## config.mk

```make
export PLATFORM = ihp-sg13g2
export DESIGN_NAME = wb_port_arbiter
export DESIGN_NICKNAME = d
export VERILOG_FILES = /design/src/rtl/wb_arb_pkg.sv /design/src/rtl/wb_result_fifo.sv /design/src/rtl/wb_port_arbiter.sv
export SDC_FILE = /design/constraint.sdc
export NUM_CORES = 1
export LEC_CHECK = 0
export BUFFER_PORTS_ARGS = -buffer_cell sg13g2_buf_2
export CAP_MARGIN = 40
export CORE_MARGIN = 20
export CORE_UTILIZATION = 45
export DETAILED_ROUTE_END_ITERATION = 8
export PLACE_DENSITY = 0.7
export SKIP_LAST_GASP = 1
export SYNTH_ARGS = -nofsm -noshare
export SYNTH_HDL_FRONTEND = slang
export SYNTH_SLANG_ARGS = --single-unit
```

## constraint.sdc

```tcl
create_clock -name clk -period 4.76 [get_ports clk]
set_clock_uncertainty 0.05 [all_clocks]
set_input_delay 1.19 -clock clk [delete_from_list [all_inputs] [get_ports clk]]
set_output_delay 1.19 -clock clk [all_outputs]
set_load 0.03 [all_outputs]
```

## src/rtl/wb_arb_pkg.sv

```systemverilog
// Shared types and defaults for the write-back port arbiter.
// Optional starve guard enabled by defining WB_STARVE_GUARD_EN.
package wb_arb_pkg;
  localparam int DEF_DEPTH        = 2;
  localparam int DEF_STARVE_LIMIT = 4;

  typedef struct packed {
    logic [4:0]  rd;
    logic [31:0] data;
  } luEntry_t;
endpackage

```

## src/rtl/wb_result_fifo.sv

```systemverilog
// Small in-order FIFO for long-latency results. It also exports the OR of the
// one-hot destination registers of all occupied slots.
module wb_result_fifo
  import wb_arb_pkg::*;
#(
  parameter int DEPTH = DEF_DEPTH,
  localparam int AW   = $clog2(DEPTH)
) (
  input  logic          clk,
  input  logic          rst,
  input  logic          push,
  input  luEntry_t      pushEntry,
  input  logic          pop,
  output luEntry_t      head,
  output logic [AW:0]   count,
  output logic          full,
  output logic          empty,
  output logic [31:0]   rdMask
);
  luEntry_t            mem [DEPTH];
  logic [DEPTH-1:0]    slotValid, slotValidNext;
  logic [AW-1:0]       wrPtr, rdPtr;
  logic                doPush, doPop;

  assign full   = (count == (AW+1)'(DEPTH));
  assign empty  = (count == '0);
  assign doPop  = pop & ~empty;
  // A full FIFO still takes a push when the head leaves in the same cycle.
  assign doPush = push & (~full | doPop);
  assign head   = mem[rdPtr];

  always_comb begin
    slotValidNext = slotValid;
    if (doPop)  slotValidNext[rdPtr] = 1'b0;
    if (doPush) slotValidNext[wrPtr] = 1'b1;
  end

  always_ff @(posedge clk or posedge rst) begin
    if (rst) begin
      wrPtr     <= '0;
      rdPtr     <= '0;
      count     <= '0;
      slotValid <= '0;
    end else begin
      if (doPush) wrPtr <= wrPtr + AW'(1);
      if (doPop)  rdPtr <= rdPtr + AW'(1);
      count     <= count + (AW+1)'(doPush) - (AW+1)'(doPop);
      slotValid <= slotValidNext;
    end
  end

  always_ff @(posedge clk) begin
    if (doPush) mem[wrPtr] <= pushEntry;
  end

  // Built only from state, so it changes the cycle after a push or pop.
  always_comb begin
    rdMask = '0;
    for (int i = 0; i < DEPTH; i++)
      if (slotValid[i]) rdMask[mem[i].rd] = 1'b1;
  end
endmodule

```

## src/rtl/wb_port_arbiter.sv

```systemverilog
// Shares the register-file write port between the W stage and a long-latency
// result source. Define WB_STARVE_GUARD_EN for the forced-drain starve guard.
module wb_port_arbiter
  import wb_arb_pkg::*;
#(
  parameter int DEPTH        = DEF_DEPTH,
  parameter int STARVE_LIMIT = DEF_STARVE_LIMIT
) (
  input  logic        clk,
  input  logic        rst,
  input  logic        RegWriteW,
  input  logic [4:0]  WriteRegW,
  input  logic [31:0] ResultW,
  input  logic        lu_valid,
  input  logic [4:0]  lu_rd,
  input  logic [31:0] lu_data,
  output logic        lu_ready,
  output logic        rf_we,
  output logic [4:0]  rf_wa,
  output logic [31:0] rf_wd,
  output logic        wb_stall,
  output logic [31:0] pending_mask
);
  localparam int AW = $clog2(DEPTH);

  luEntry_t    head, pushEntry;
  logic [AW:0] count;
  logic        full, empty;
  logic        pipeReq, effPipe, stall, doPop, doPush, luLive, bypass;

  // Outputs must drop to reset values while rst is high, even mid-cycle.
  assign pipeReq = RegWriteW & (WriteRegW != 5'd0) & ~rst;

`ifdef WB_STARVE_GUARD_EN
  localparam int SW = $clog2(STARVE_LIMIT + 1);
  logic [SW-1:0] starveCnt;

  // Fires on the STARVE_LIMIT-th consecutive cycle the pipeline would win.
  assign stall = ~empty & pipeReq & (starveCnt == SW'(STARVE_LIMIT - 1));

  always_ff @(posedge clk or posedge rst) begin
    if (rst)                starveCnt <= '0;
    else if (doPop | empty) starveCnt <= '0;
    else if (effPipe)       starveCnt <= starveCnt + SW'(1);
  end
`else
  assign stall = 1'b0;
`endif

  assign effPipe  = pipeReq & ~stall;
  assign doPop    = ~empty & (stall | ~effPipe);
  assign lu_ready = (count < (AW+1)'(DEPTH)) | doPop;
  assign luLive   = lu_valid & lu_ready & ~rst & (lu_rd != 5'd0);
  assign bypass   = luLive & ~effPipe & empty;
  assign doPush   = luLive & ~bypass & (~full | doPop);

  assign pushEntry.rd   = lu_rd;
  assign pushEntry.data = lu_data;

  always_comb begin
    rf_we = 1'b0;
    rf_wa = '0;
    rf_wd = '0;
    if (doPop) begin
      rf_we = 1'b1;
      rf_wa = head.rd;
      rf_wd = head.data;
    end else if (effPipe) begin
      rf_we = 1'b1;
      rf_wa = WriteRegW;
      rf_wd = ResultW;
    end else if (bypass) begin
      rf_we = 1'b1;
      rf_wa = lu_rd;
      rf_wd = lu_data;
    end
  end

  assign wb_stall = stall;

  wb_result_fifo #(.DEPTH(DEPTH)) uFifo (
    .clk       (clk),
    .rst       (rst),
    .push      (doPush),
    .pushEntry (pushEntry),
    .pop       (doPop),
    .head      (head),
    .count     (count),
    .full      (full),
    .empty     (empty),
    .rdMask    (pending_mask)
  );
endmodule
```

## ihp-sg13g2_excerpts/config.mk

```make
# From ihp-sg13g2/config.mk (excerpt)
# A value set with ?= is a default, which the design's own settings replace.
export DONT_USE_CELLS += \
sg13g2_lgcp_1 \
sg13g2_sighold \
sg13g2_slgcp_1 \
sg13g2_dfrbp_2
export CORE_MARGIN ?= 17.5
export PLACE_DENSITY ?= 0.65
export MIN_ROUTING_LAYER    ?= Metal2
export MAX_ROUTING_LAYER    ?= Metal5
```

## ihp-sg13g2_excerpts/tech.lef

```lef
# From ihp-sg13g2/lef/sg13g2_tech.lef (excerpt)
LAYER Metal1
  TYPE ROUTING ;
  DIRECTION HORIZONTAL ;
  PITCH 0.42 ;
  WIDTH 0.16 ;
END Metal1
LAYER Metal2
  TYPE ROUTING ;
  DIRECTION VERTICAL ;
  PITCH 0.48 ;
  WIDTH 0.20 ;
END Metal2
LAYER Metal3
  TYPE ROUTING ;
  DIRECTION HORIZONTAL ;
  PITCH 0.42 ;
  WIDTH 0.20 ;
END Metal3
LAYER Metal4
  TYPE ROUTING ;
  DIRECTION VERTICAL ;
  PITCH 0.48 ;
  WIDTH 0.20 ;
END Metal4
LAYER Metal5
  TYPE ROUTING ;
  DIRECTION HORIZONTAL ;
  PITCH 0.42 ;
  WIDTH 0.20 ;
END Metal5
# From ihp-sg13g2/lef/sg13g2_stdcell.lef (excerpt)
SITE CoreSite
  CLASS CORE ;
  SIZE 0.48 BY 3.78 ;
END CoreSite
```

## ihp-sg13g2_excerpts/setRC.tcl

```tcl
# From ihp-sg13g2/setRC.tcl (excerpt)
# Resistance in kohm and capacitance in pF, per um of wire. Final timing uses extracted values instead.
set_layer_rc -layer Metal2 -resistance 2.53519E-03 -capacitance 1.69121E-04
set_layer_rc -layer Metal3 -resistance 1.54329E-03 -capacitance 1.82832E-04
set_layer_rc -layer Metal4 -resistance 6.31424E-04 -capacitance 1.66454E-04
set_layer_rc -layer Metal5 -resistance 6.84051E-04 -capacitance 8.57431E-05
set_wire_rc -signal -resistance 2.07259E-03 -capacitance 1.73072E-04
set_wire_rc -clock -resistance 2.48603E-03 -capacitance 1.44812E-04
```

## ihp-sg13g2_excerpts/cells.lib

```liberty
/* An excerpt, not the whole library; the values are those that the flow read. Cells: for some kinds
   of gate, the type with the most total area after synthesis of the first run. Some cells of the
   worst setup path after synthesis of the first run are included. Some of that path's arcs have
   their delay table, in full. Where several tables fit an arc's edges, the slowest sets its delay;
   tables that set no delay on this path are left out. Other cells, attributes and tables are
   omitted. */
/* ihp-sg13g2/lib/sg13g2_stdcell_typ_1p20V_25C.lib */
library (sg13g2_stdcell_typ_1p20V_25C) {
  delay_model : table_lookup;
  capacitive_load_unit (1,pf);
  leakage_power_unit : "1pW";
  time_unit : "1ns";
  voltage_unit : "1V";
  input_threshold_pct_fall : 50;
  input_threshold_pct_rise : 50;
  nom_temperature : 25;
  nom_voltage : 1.2;
  output_threshold_pct_fall : 50;
  output_threshold_pct_rise : 50;
  slew_lower_threshold_pct_fall : 20;
  slew_lower_threshold_pct_rise : 20;
  slew_upper_threshold_pct_fall : 80;
  slew_upper_threshold_pct_rise : 80;
  operating_conditions (sg13g2_stdcell_typ_1p20V_25C) {
    process : 1;
    temperature : 25;
    voltage : 1.2;
  }
  lu_table_template (TIMING_DELAY_7x7ds1) {
    variable_1 : input_net_transition;
    variable_2 : total_output_net_capacitance;
  }
  cell (sg13g2_a221oi_1) {
    area : 14.5152;
    cell_leakage_power : 157.856;
    pin (Y) {
      direction : "output";
      function : "!((A1*A2)+(B1*B2)+C1)";
      max_capacitance : 0.3;
      timing () {
        related_pin : "B1";
        timing_sense : negative_unate;
        timing_type : combinational;
        when : "(A1 * !A2 * B2 * !C1)";
        cell_rise (TIMING_DELAY_7x7ds1) {
          index_1 ("0.0186, 0.0966, 0.174, 0.3294, 0.6408, 1.263, 2.5074");
          index_2 ("0.001, 0.0234, 0.039, 0.0648, 0.108, 0.18, 0.3");
          values ( \
            "0.0954356, 0.296232, 0.433787, 0.660945, 1.04095, 1.67418, 2.72955", \
            "0.122105, 0.32595, 0.464102, 0.691878, 1.0722, 1.70558, 2.76193", \
            "0.141586, 0.351917, 0.490416, 0.718543, 1.0994, 1.73289, 2.78956", \
            "0.169938, 0.40228, 0.54362, 0.772564, 1.15366, 1.78748, 2.84372", \
            "0.207464, 0.48954, 0.64349, 0.881386, 1.26593, 1.90095, 2.95675", \
            "0.254606, 0.618826, 0.801697, 1.06937, 1.4767, 2.12261, 3.17955", \
            "0.323366, 0.80188, 1.03714, 1.36095, 1.83484, 2.5348, 3.6255" \
          );
        }
      }
    }
    pin (A1) {
      direction : "input";
      capacitance : 0.00296655;
    }
    pin (A2) {
      direction : "input";
      capacitance : 0.00300247;
    }
    pin (B1) {
      direction : "input";
      capacitance : 0.00292453;
    }
    pin (B2) {
      direction : "input";
      capacitance : 0.00302059;
    }
    pin (C1) {
      direction : "input";
      capacitance : 0.0028559;
    }
  }
  cell (sg13g2_and2_1) {
    area : 9.072;
    cell_leakage_power : 137.61;
    pin (X) {
      direction : "output";
      function : "(A*B)";
      max_capacitance : 0.3;
    }
    pin (A) {
      direction : "input";
      capacitance : 0.00254256;
    }
    pin (B) {
      direction : "input";
      capacitance : 0.00253612;
    }
  }
  cell (sg13g2_dfrbpq_1) {
    area : 48.9888;
    cell_leakage_power : 510.516;
    pin (Q) {
      direction : "output";
      function : "IQ";
      max_capacitance : 0.3;
    }
    pin (CLK) {
      direction : "input";
      capacitance : 0.00276968;
    }
    pin (D) {
      direction : "input";
      capacitance : 0.00141962;
    }
    pin (RESET_B) {
      direction : "input";
      capacitance : 0.00508666;
    }
    ff (IQ,IQN) {
      clear : "RESET_B'";
      clocked_on : "CLK";
      next_state : "D";
    }
  }
  cell (sg13g2_mux2_1) {
    area : 18.144;
    cell_leakage_power : 246.339;
    pin (X) {
      direction : "output";
      function : "(!S*A0)+(S*A1)";
      max_capacitance : 0.3;
    }
    pin (A0) {
      direction : "input";
      capacitance : 0.00278055;
    }
    pin (A1) {
      direction : "input";
      capacitance : 0.00288461;
    }
    pin (S) {
      direction : "input";
      capacitance : 0.00505031;
    }
  }
  cell (sg13g2_nor3_1) {
    area : 9.072;
    cell_leakage_power : 95.0841;
    pin (Y) {
      direction : "output";
      function : "!(A+B+C)";
      max_capacitance : 0.3;
      timing () {
        related_pin : "A";
        timing_sense : negative_unate;
        timing_type : combinational;
        cell_fall (TIMING_DELAY_7x7ds1) {
          index_1 ("0.0186, 0.0966, 0.174, 0.3294, 0.6408, 1.263, 2.5074");
          index_2 ("0.001, 0.0234, 0.039, 0.0648, 0.108, 0.18, 0.3");
          values ( \
            "0.0278029, 0.0786997, 0.112268, 0.167292, 0.258999, 0.411497, 0.665395", \
            "0.0590057, 0.125673, 0.161481, 0.217407, 0.309087, 0.461483, 0.715203", \
            "0.0774816, 0.161785, 0.203353, 0.263944, 0.358093, 0.510699, 0.764345", \
            "0.102843, 0.216692, 0.26917, 0.342482, 0.448096, 0.60715, 0.861856", \
            "0.136892, 0.296937, 0.368279, 0.46441, 0.595926, 0.780998, 1.05418", \
            "0.17963, 0.408639, 0.510187, 0.642554, 0.821055, 1.05737, 1.38524", \
            "0.229591, 0.550907, 0.699447, 0.892119, 1.14014, 1.46802, 1.89721" \
          );
        }
      }
    }
    pin (A) {
      direction : "input";
      capacitance : 0.00301098;
    }
    pin (B) {
      direction : "input";
      capacitance : 0.00302226;
    }
    pin (C) {
      direction : "input";
      capacitance : 0.00289876;
    }
  }
}
```

**Yosys cells after proc, flatten, opt, wreduce, memory -nomap -nowiden**

Memory sizes are Yosys's and may differ from the RTL's.
Index checks and enable logic that the tools add are counted.
Widths: inputs -> output; s select.

- Register bits: 6
- Memory bits (writable): 74
- Word-level logic and storage cells: 73
- Memories: 1

Memories:

| name | depth | width | read ports | clocked after memory_dff | wr ports | RTL line | text |
|---|---|---|---|---|---|---|---|
| uFifo.mem | 2 | 37 | 3 | 0 | 1 | wb_result_fifo.sv:20 | `luEntry_t mem [DEPTH];` |

- $add $sub $neg: 4
- Magnitude comparators: 9
- Equality and inequality tests: 1
- Muxes and demuxes: 23
- Bitwise logic cells: 24
- Reduce and logical (&&, ||, !) cells: 7

Operator list:

| operator | count |
|---|---|
| $mux 32 | 5 |
| $or 32x32->32 | 1 |
| $mux 5 | 3 |
| $and 1x1->1 | 12 |
| $lt 5x6->1 const B | 2 |
| $demux 1 s5 | 2 |
| $ge 5x1->1 const B | 2 |
| $reduce_bool 5->1 | 2 |
| $mux 1 | 9 |
| $not 1->1 | 5 |
| $logic_and 1x1->1 | 4 |
| $lt 1x2->1 const B | 2 |
| $mux 2 | 2 |
| $or 1x1->1 | 3 |
| $add 1x1->1 const B | 2 |
| $add 2x1->2 | 1 |
| $and 2x2->2 | 1 |
| $demux 1 s1 | 2 |
| $eq 2x2->1 const B | 1 |
| $ge 1x1->1 const B | 2 |
| $logic_not 2->1 | 1 |
| $lt 2x2->1 const B | 1 |
| $not 2->2 | 1 |
| $or 2x2->2 | 1 |
| $sub 2x1->2 | 1 |

**Logic depth before layout (Yosys ltp)**

Gate-level depths: netlist of the first run.

- Word-level depth: 17
- Depth in mapped cells: 9

**By module**

Synthesis of the first run repeated with hierarchy kept, for this count alone.

- Cells, all modules: 508
- Area, all modules: 9652.5 sq um

Modules (own cells, without submodules):

| module | times used | cells each | area an instance (sq um) | sequential area each (sq um) |
|---|---|---|---|---|
| wb_result_fifo | 1 | 356 | 7810.9 | 3919.1 |
| wb_port_arbiter | 1 | 152 | 1841.6 | 0.0 |

**Worst setup path after synthesis of the first run**

OpenSTA, ideal clock, no wires.

- Path kind: input to output
- Start: in lu_rd[2]
- End: out rf_wd[23]
- Arrival: 2.098 ns
- Setup slack: 1.422 ns
- Stages: 8
- Path buffers: 3
- Path through: or4_1 -> o21ai_1 -> buf_2 -> nor3_1 -> buf_2 -> buf_2 -> a221oi_1 -> inv_1

- Cells in the longest elaborated chain, start to end: 7

Ends and longest elaborated chain:

| element | RTL line | text |
|---|---|---|
| from (decl) | wb_port_arbiter.sv:15 | `input logic [4:0] lu_rd,` |
| $reduce_bool 5->1 | wb_port_arbiter.sv:53 | `assign luLive = lu_valid & lu_ready & ~rst & (lu_rd != 5'd0);` |
| $and 1x1->1 | wb_port_arbiter.sv:53 |  |
| $and 1x1->1 (2 in series) | wb_port_arbiter.sv:54 | `assign bypass = luLive & ~effPipe & empty;` |
| $mux 32 | wb_port_arbiter.sv:72 | `end else if (bypass) begin` |
| $mux 32 | wb_port_arbiter.sv:68 | `end else if (effPipe) begin` |
| $mux 32 | wb_port_arbiter.sv:64 | `if (doPop) begin` |
| to (decl) | wb_port_arbiter.sv:20 | `output logic [31:0] rf_wd,` |

No other way between the ends.

**Final worst setup path of the first run**

- Start: in lu_rd[2]
- End: out rf_wd[4]

The elaborated chain is that of the path after synthesis.

**Use of the excerpt's cells after synthesis of the first run**

Cells by type:

| cell | count | total area (sq um) |
|---|---|---|
| dfrbpq_1 | 80 | 3919.1 |
| mux2_1 | 75 | 1360.8 |
| a221oi_1 | 32 | 464.5 |
| nor3_1 | 42 | 381.0 |
| and2_1 | 36 | 326.6 |
| types not in the excerpt (25) | 258 | 2354.4 |
| total | 523 | 8806.4 |

**Cell delays on the worst setup path before layout of the first run**

OpenSTA, ideal clock, no wires.

- Path kind: input to output
- Arrival at the input port: 1.1900 ns

Arcs:

| cell | arc | transitions | slew at the input (ns) | output load (pF) | arc delay (ns) | arrival at the output (ns) |
|---|---|---|---|---|---|---|
| or4_1 | A to X | fall to fall | 0.0000 | 0.0032 | 0.1884 | 1.3784 |
| o21ai_1 | A2 to Y | fall to rise | 0.0426 | 0.0027 | 0.0794 | 1.4578 |
| buf_2 | A to X | rise to rise | 0.0667 | 0.0203 | 0.1090 | 1.5668 |
| nor3_1 | A to Y | rise to fall | 0.0539 | 0.0026 | 0.0460 | 1.6128 |
| buf_2 | A to X | fall to fall | 0.0306 | 0.0283 | 0.1034 | 1.7162 |
| buf_2 | A to X | fall to fall | 0.0554 | 0.0293 | 0.1166 | 1.8328 |
| a221oi_1 | B1 to Y | fall to rise | 0.0574 | 0.0029 | 0.1260 | 1.9588 |
| inv_1 | A to Y | rise to fall | 0.1076 | 0.0300 | 0.1390 | 2.0978 |

- Arrival: 2.0978 ns
- Required time: 3.5200 ns
- Setup slack: 1.4222 ns

==> results.md, run 1 <==
* Total CTS buffers at 17
* Max FO, Critical Path at 7
* CTS root buffer: buf_8
* Vias at 4,358
* Clk sinks at 80
* Worst-Skew Late Latency at 0.29 ns
* Hpwl dp at 16,300 µm
* Diode count at 0
* I/O Buffers at 148
* Setup violators final at 0
* # nets final at 835
* Initial core utilization at 0.463
* Worst R2R Path Depth at 6
* Largest net degree at the start of global routing at 17
* Die height at 180 µm
* H-tree level count at 4
* Worst slew margin at 0.762
* Power share of the clock group at 0.249
* Capturing point of the worst reg2reg path: uFifo.mem[0][17]
* Sequential share of the synthesized area at 0.445
* CTS max path bufs at 2
* Post-Layout Cell Count at 755
* DP Cell Count at 738
* Vias in the first global route at 4,711
* Max_cap viols at 0
* Crit path buf inv count at 5
* Hold Vio Cnt, Final at 0
* Most frequent cells in the layout: buf_2 (148), dfrbpq_1 (80), mux2_1 (75)
* Tcrit/Tclk final at 0.819
* Clk pin slew, worst setup/hold paths at 0.03 ns
* Setup Buffers After CTS at 0
* Syn Std Cell Area at 8810 µm²
* Die Footprint at 32,400 µm²
* Worst setup path startpoint: lu_rd[2]
* Initial DRC Count at 288
* Seq pwr share at 0.494
* Synth unique cells at 30
* DRC Markers at 0
* Fillers at 1,030
* Yosys warns at 1
* DRT antenna net count at 0
* Slew Viols, Final at 0
* Worst path required time at 3.52 ns
* Failing checks: fanout limit
* Syn Area/Cell at 16.8 µm²
* F_max at 256 MHz
* Vias per cell at 5.77
* Largest family of logic cells by synthesized area: multiplexers
* Xor and xnor area share after synthesis at 0.00165
* Slowest-stage cell, CP: o21ai_1
* CP Capture Type: primary output
* I/O pin count at 150
* Leak at 568 nW
* Number of cells on the critical path at 9
* Place WS at 0.889 ns
* Hold WC Path Type: reg -> reg
* CP max stage delay at 0.28 ns
* Wire length on Metal3 at 9120 µm
* PD cells at 258 nW/µm²
* Detailed Routing Iterations Pass 1 at 4
* Register area at 3920 µm²
* Critical path class: in -> out
* Area Growth Syn to Fin at 26.1%
* Critical Path Sink: rf_wd[4]
* Sw power at 0.742 mW
* Layout cell share with drive strength beyond 1 at 0.221
* CORE AREA at 19,000 µm²
* Final Worst Setup Slack at 0.861 ns
* Worst Max-Slew Pin Slew at 0.597 ns
* Synth Register Bits at 80
* Gr usage total at 0.0849
* Compound-Gate Fraction of Synth Area at 0.146
* R2R Setup Slk at 3.02 ns
* Synthesized instance count at 523
* RSZ-0062 raised after global routing: false
* Largest delay share family, worst path: buffers and inverters
* Cts repair resizes at 0
* Max-fanout violation count at 1
* Multi-input logic area at 3970 µm²
* Gate power share at 0.256
* Post-CTS Hold Buffers at 0
* Critical path, cell by cell: buf_2 > or4_1 > o21ai_1 > nor3_1 > buf_1 > buf_1 > a221oi_1 > inv_1 > buf_2
* Arrival @ worst endpoint at 2.66 ns
* Status: finished with violations
* Rows at 36
* Routed Metal2 length at 10,800 µm
* Placer congestion estimate at 0.547
* Post-Route WL at 20,300 µm
* Proportion of synthesized area in mux cells at 0.155
* First-pass GRT wire length at 31,100 µm
* Most common cell after layout, fill and taps aside: buf_2
* Die width at 180 µm
* Setup TNS at 0 ns
* CTS tree: built
* Simple-gate share of the synthesized area at 0.148
* Worst Setup Start Kind: input port
* DR WL/cell at 26.9 µm
* Cell-internal power at 2.12 mW
* Total congestion overflow at 0
* Max IR drop VDD at 4.36 mV
* Reg-to-Reg Start: uFifo.count[1]
* # Taps at 0
* Initial antenna violation count at 0
* Final min period at 3.90 ns
* Switching share of power at 0.259
* WL Metal4 at 421 µm
## power groups by stage
stage / Combinational [mW] / Clock, mW / Sequential, mW
detailed placement: 0.730 / 0 / 1.42
CTS: 0.737 / 0.722 / 1.42
global placement: 0.713 / 0 / 1.41
finish: 0.733 / 0.713 / 1.41
floorplan: 0.568 / 0 / 1.35
global route: 0.810 / 0.745 / 1.44
## state kept, by name, summed over array words and instances (netlist names)
name	cells
uFifo.mem	74
uFifo.slotValid	2
uFifo.rdPtr	1
uFifo.wrPtr	1
uFifo.count	2
## per-stage QoR
step | cell area [µm²] | util | power [mW] | hold slack [ns]
2_1_floorplan | 9340 | - | 1.92 | 0.228
4_1_cts | 11100 | 0.584 | 2.88 | 0.263
3_5_place_dp | 10400 | 0.545 | 2.15 | 0.255
6_report | 11100 | 0.584 | 2.86 | 0.263
5_1_grt | 11100 | 0.584 | 3.00 | 0.273
3_3_place_gp | 10400 | 0.545 | 2.12 | 0.244
## synthesized netlist by cell type
cell type  instances  area share
dfrbpq_1          80        0.45
mux2_1            75        0.15
inv_1             49       0.030
nor3_1            42       0.043
nand2_1           39       0.032
and2_1            36       0.037
a21oi_1           33       0.034
a221oi_1          32       0.053
o21ai_1           32       0.033
buf_1             31       0.026
a22oi_1           19       0.023
nor2_1             8      0.0066
buf_2              7      0.0072
nor2b_1            6      0.0062
buf_16             5       0.026
and3_1             4      0.0058
buf_8              4       0.011
nand2b_1           4      0.0041
or2_1              3      0.0031
buf_4              2      0.0033
nand3_1            2      0.0021
nand3b_1           2      0.0029
a21o_1             1      0.0014
a21o_2             1      0.0016
nor3_2             1      0.0019
or3_1              1      0.0014
or4_1              1      0.0016
tiehi              1     0.00082
tielo              1     0.00082
xnor2_1            1      0.0016
## cells by family (layout without fill, tap and decap cells)
family                    Yosys count  after routing
other                               2             75
xor gates and xnor gates            1              1
DFF                                80             80
and+or+nand+nor                   149            149
buffers and inverters              98            257
muxes                              75             75
AOI/OAI and AO/OA                 118            118
## layer usage
layer | up-vias | part of all wire | global-route usage
Metal4 | 2 | 0.021 | 0.00113
Metal1 | 2285 | - | -
Metal2 | 1976 | 0.53 | 0.211
Metal5 | - | 0.000049 | 0
Metal3 | 95 | 0.45 | 0.136
## worst min-delay path: cells and delay by family (launching register included)
family / cells / cell delay, ns
flip-flops: 1 / 0.19
AND/OR/NAND/NOR: 1 / 0.04
AO/OA/AOI/OAI: 1 / 0.05
## final cells by class
cell class	count	share of cell area
Timing Repair Buffer	191	0.149
Inverter	49	0.0240
Tie cell	75	0.0490
Multi-Input combinational cell	343	0.357
Sequential cell	80	0.353
Clock buffer	17	0.0675
## how the worst min path moves through the flow
| stage | from | end | slack (ns) | cells past startpoint |
|---|---|---|---|---|
| after detailed placement | uFifo.wrPtr | uFifo.wrPtr | 0.25 | 2 |
| after global placement | uFifo.wrPtr | uFifo.wrPtr | 0.24 | 2 |
| after floorplan | uFifo.wrPtr | uFifo.wrPtr | 0.23 | 2 |
| final | uFifo.wrPtr | uFifo.wrPtr | 0.26 | 2 |
| after global routing | uFifo.mem[1][0] | uFifo.mem[1][0] | 0.27 | 1 |
| after CTS | uFifo.wrPtr | uFifo.wrPtr | 0.26 | 2 |
No activity file was read; power rests on OpenSTA's default activity.
==> run 2, diff against run 1 <==
Settings changed: PLACE_DENSITY 0.7 to 0.73.
Clock period 4.76 ns to 3.3 ns, I/O delays scaled along.
==> run 2 against run 1 <==
The run still ends with fanout limit unresolved. Clock power up 44%. Core utilization rose by 0.38 points. Critical path depth did not move. Highest routed layer is now Metal4.
==> results.md, run 2 (same netlist as run 1, synthesis figures left out) <==
* Worst Setup Start Kind: input port
* Max_cap viols at 0
* Register area at 3920 µm²
* Total CTS buffers at 17
* Post-Route WL at 20,100 µm
* Hold WC Path Type: reg -> reg
* Leak at 567 nW
* Clk sinks at 80
* CORE AREA at 19,000 µm²
* Vias per cell at 5.72
* RSZ-0062 raised after global routing: false
* Setup Buffers After CTS at 0
* Worst slew margin at 0.776
* Worst Max-Slew Pin Slew at 0.562 ns
* I/O Buffers at 148
* Diode count at 0
* DRC Markers at 0
* F_max at 328 MHz
* Initial core utilization at 0.463
* Hold Vio Cnt, Final at 0
* Biggest regs: uFifo.mem x74, uFifo.count x2, uFifo.slotValid x2
* Cts repair resizes at 0
* # nets final at 843
* Arrival @ worst endpoint at 2.17 ns
* # Taps at 0
* Max-fanout violation count at 1
* Initial DRC Count at 218
* Area Growth Syn to Fin at 26.9%
* Tcrit/Tclk final at 0.923
* Hold Startpoint: uFifo.wrPtr
* Die height at 180 µm
* Setup violators final at 0
* Largest net degree at the start of global routing at 17
* Vias in the first global route at 4,642
* Vias at 4,366
* Hpwl dp at 16,400 µm
* Die Footprint at 32,400 µm²
* Fillers at 1,001
* CTS tree: built
* Max IR drop VDD at 5.45 mV
* Worst R2R Path Depth at 6
* Failing checks: fanout limit
* Max reg flops at 74
* R2R Setup Slk at 1.71 ns
* Initial antenna violation count at 0
* Status: finished with violations
* Reg-to-Reg Start: uFifo.count[1]
* Worst path required time at 2.42 ns
* Layout cell share with drive strength beyond 1 at 0.225
* Die width at 180 µm
* CTS root buffer: buf_8
* Detailed Routing Iterations Pass 1 at 4
* Most common cell after layout, fill and taps aside: buf_2
* Rows at 36
* DR WL/cell at 26.3 µm
* Largest register by flop count: uFifo.mem
* Worst-Skew Late Latency at 0.29 ns
* DRT antenna net count at 0
* Placer congestion estimate at 0.560
* Capturing point of the worst reg2reg path: uFifo.mem[0][24]
* Max FO, Critical Path at 8
* CP Capture Type: primary output
* I/O pin count at 150
* Total congestion overflow at 0
* Worst Hold Endpoint: uFifo.wrPtr
* Most frequent cells in the layout: buf_2 (152), dfrbpq_1 (80), mux2_1 (75)
* Final min period at 3.04 ns
* Multi-input logic area at 3970 µm²
* Clk pin slew, worst setup/hold paths at 0.03 ns
* Critical path class: in -> out
* Gr usage total at 0.0830
* Worst hold path depth at 2
* Slew Viols, Final at 0
* CTS max path bufs at 2
* Post-CTS Hold Buffers at 0
* Util after Layout at 0.588
* Hold Slack at 0.257 ns
* Setup TNS at 0 ns
* H-tree level count at 4
* PD cells at 369 nW/µm²
* First-pass GRT wire length at 30,700 µm
==> run 2: worst max path at each step <==
stage	slack, ns	from	cells past startpoint	to
after floorplan	0.69	lu_rd[2]	8	rf_wd[23]
after global placement	0.27	WriteRegW[3]	9	rf_wd[6]
after detailed placement	0.26	WriteRegW[3]	9	rf_wd[8]
after CTS	0.26	WriteRegW[3]	9	rf_wd[8]
after global routing	0.13	rst	11	rf_wd[7]
final	0.26	WriteRegW[3]	9	rf_wd[8]
==> run 2: area by class of cell <==
type / count / share of cell area
repair buffers: 199 / 0.155
clock buffers: 17 / 0.0671
multi-input cells: 343 / 0.355
flip-flops and latches: 80 / 0.351
tie cells: 75 / 0.0487
inverters: 49 / 0.0239
==> run 2: metal layers <==
layer	part of all wire	routed length, µm	up-vias	global-route usage
Metal1	-	-	2299	-
Metal2	0.53	10600	1977	0.207
Metal3	0.45	9020	90	0.131
Metal4	0.022	441	0	0.00268
Metal5	0	0	-	0
==> run 2: metrics by stage <==
step	instances	instance area [µm²]	worst slack (ns)	total power, mW
global placement	746	10400	0.273	3.06
detailed placement	746	10400	0.262	3.10
floorplan	596	9340	0.692	2.77
CTS	763	11200	0.261	4.14
finish	763	11200	0.255	4.12
global route	763	11200	0.131	4.31
==> run 2: where the power goes <==
part	switching, mW	internal (mW)	total [mW]
Sequential	0.175	1.86	2.04
Clock	0.307	0.724	1.03
Combinational	0.580	0.470	1.05
Total	1.06	3.06	4.12
==> run 2: critical path: stages <==
cell and delay (ns):
buf_2 0.07, nor3_2 0.11, a21oi_1 0.11, nor3_1 0.35, buf_2 0.25, buf_1 0.18, a221oi_1 0.11, inv_1 0.05
buf_2 0.12
==> run 3, diff against run 2 <==
Settings changed: PLACE_DENSITY 0.73 to 0.72, SYNTH_HIERARCHICAL from default to 1.
==> run 3 against run 2 <==
The run still ends with fanout limit unresolved. Via count fell by 3.0%. Sequential power rose by 7%. Critical path depth did not move. Synthesized cell count fell by 2.9%. Count of clock-buffer cells in the layout did not move. Critical endpoint is now rf_wd[25]. Largest cell class unchanged. Largest power group unchanged.
==> results.md, run 3 <==
* Status: finished with violations
* Failing checks: fanout limit
* Max FO, Critical Path at 8
* Area Growth Syn to Fin at 22.8%
* Place WS at 0.292 ns
* Sequential share of the synthesized area at 0.406
* Worst path required time at 2.42 ns
* Worst-Skew Late Latency at 0.30 ns
* Setup TNS at 0 ns
* Syn Std Cell Area at 9650 µm²
* Yosys warns at 4
* Sw power at 1.48 mW
* Synth unique cells at 32
* Synth cell count leaders: mux2_1 (128), dfrbpq_1 (80), a21o_1 (46), nor2b_1 (42), o21ai_1 (39)
* Largest net degree at the start of global routing at 17
* Syn Area/Cell at 19.0 µm²
* Die width at 186 µm
* Total congestion overflow at 0
* Total CTS buffers at 17
* I/O pin count at 150
* Vias at 4,234
* Hold WC Path Type: reg -> reg
* Cell-internal power at 3.77 mW
* Tcrit/Tclk final at 0.911
* Critical path class: in -> out
* Arrival @ worst endpoint at 2.13 ns
* Initial DRC Count at 213
* Slew Viols, Final at 0
* Max reg flops at 74
* Diode count at 0
* First-pass GRT wire length at 30,500 µm
* Max_cap viols at 0
* Final Worst Setup Slack at 0.295 ns
* Worst Max-Slew Pin Slew at 0.464 ns
* Post-CTS Hold Buffers at 0
* # Taps at 0
* Initial core utilization at 0.461
* Gate power share at 0.391
* Post-place instance area at 11,100 µm²
* Post-synth top area share at 0.406
* Synth area leader: dfrbpq_1
* Biggest regs: uFifo/mem x74, uFifo/count x2, uFifo/slotValid x2
* CTS max path bufs at 2
* Power share of the clock group at 0.194
* Die Footprint at 34,800 µm²
* H-tree level count at 4
* Worst slew margin at 0.815
* Seq pwr share at 0.415
* CORE AREA at 21,000 µm²
* Cts repair resizes at 0
* Switching share of power at 0.282
* Gr usage total at 0.0777
* Setup Buffers After CTS at 0
* RSZ-0062 raised after global routing: false
* Fillers at 1,134
* Hpwl dp at 16,600 µm
* Clk sinks at 80
* Detailed Routing Iterations Pass 1 at 4
* Area contributors post-synth: dfrbpq_1 (41%), mux2_1 (24%), a21o_1 (6.1%)
* Most frequent cells in the layout: buf_2 (154), mux2_1 (128), dfrbpq_1 (80)
* Post-Route WL at 20,200 µm
* Max-fanout violation count at 1
* Top-count cell post-synth: mux2_1
* Die height at 186 µm
* Most common cell after layout, fill and taps aside: buf_2
* Worst Setup Start Kind: input port
* DRT antenna net count at 0
* DR WL/cell at 27.3 µm
* Layout cell share with drive strength beyond 1 at 0.253
* DRC Markers at 0
* Vias per cell at 5.71
* F_max at 333 MHz
* Hold Vio Cnt, Final at 0
* Largest register by flop count: uFifo/mem
* Synth Register Bits at 80
* CP Capture Type: primary output
* Clk pin slew, worst setup/hold paths at 0.03 ns
* Vias in the first global route at 4,392
* PD cells at 443 nW/µm²
* Leak at 653 nW
* Synthesized instance count at 508
* I/O Buffers at 148
* Placer congestion estimate at 0.561
* # nets final at 822
* Setup violators final at 0
* Initial antenna violation count at 0
* Rows at 38
* CTS root buffer: buf_8
* Max IR drop VDD at 6.21 mV
* CTS tree: built
* Final min period at 3.00 ns
* Design Area, Final at 11,900 µm²
* Synth Flop Type: dfrbpq_1
## run 3: cell count changes after synthesis, moves of 14 or more
cell	previous run	this run
nor3_1	42	8
nor2b_1	6	42
mux2_1	75	128
a21o_1	1	46
mux2_2	0	14
nand2_1	39	13
a22oi_1	19	3
a221oi_1	32	0
a21oi_1	33	5
and2_1	36	3
inv_1	49	12
## run 3: routing by layer
metal   vias up  GRT usage  wire length [µm]  share of wire
Metal1     2241          -                 -              -
Metal2     1918      0.206             11300           0.56
Metal3       75      0.115              8420           0.42
Metal4        0          0               494          0.024
Metal5        -          0                 0              0
## run 3: power groups by stage
stage                     Clock [mW]  Combinational (mW)  Sequential, mW
after detailed placement           0                2.05            2.20
after global routing            1.07                2.22            2.23
after global placement             0                2.03            2.17
after CTS                       1.04                2.07            2.19
final                           1.02                2.05            2.18
after floorplan                    0                1.71            2.09
## run 3: worst paths after layout
check                                from                  to  depth (start not counted)  slack [ns]
setup / recovery             WriteRegW[1]           rf_wd[25]                          9        0.30
min in group asynchronous             rst  uFifo/slotValid[1]                          2        0.87
max in group asynchronous             rst  uFifo/slotValid[0]                          2        2.31
hold / removal                uFifo/wrPtr         uFifo/wrPtr                          1        0.26
setup reg to reg           uFifo/count[0]    uFifo/mem[0][16]                          9        0.92
hold reg to reg               uFifo/wrPtr         uFifo/wrPtr                          1        0.26
## run 3: cell type report
class	count	area, µm²	area share
clock buffer	17	749	0.0632
inverter	12	65.3	0.00551
multi-input combinational	368	4900	0.414
sequential	80	3920	0.331
tie	75	544	0.0459
timing repair buffer	190	1670	0.141
## run 3: per-stage QoR
stage                util  total power [mW]  cells  hold WS, ns
floorplan               -              3.80    581        0.229
global placement    0.530              4.20    725        0.248
detailed placement  0.530              4.26    725        0.252
CTS                 0.566              5.30    742        0.262
global route        0.566              5.52    742        0.275
finish              0.566              5.26    742        0.260
## run 3: kinds of logic (layout without fill, tap and decap cells)
| kind of cell | count (synthesis) | in the layout | synth area share |
|---|---|---|---|
| compound gates | 93 | 93 | 0.105 |
| xor+xnor | 3 | 3 | 0.00451 |
| buf+inv | 58 | 219 | 0.0844 |
| flops | 80 | 80 | 0.406 |
| mux | 142 | 142 | 0.270 |
| other cells | 2 | 75 | 0.00150 |
| simple gates | 130 | 130 | 0.129 |
## run 3: critical path, stage by stage
cell	delay [ns]
buf_2	0.08
or4_1	0.22
o21ai_1	0.14
buf_2	0.13
buf_2	0.15
buf_2	0.18
mux2_1	0.18
a21o_1	0.11
buf_2	0.11
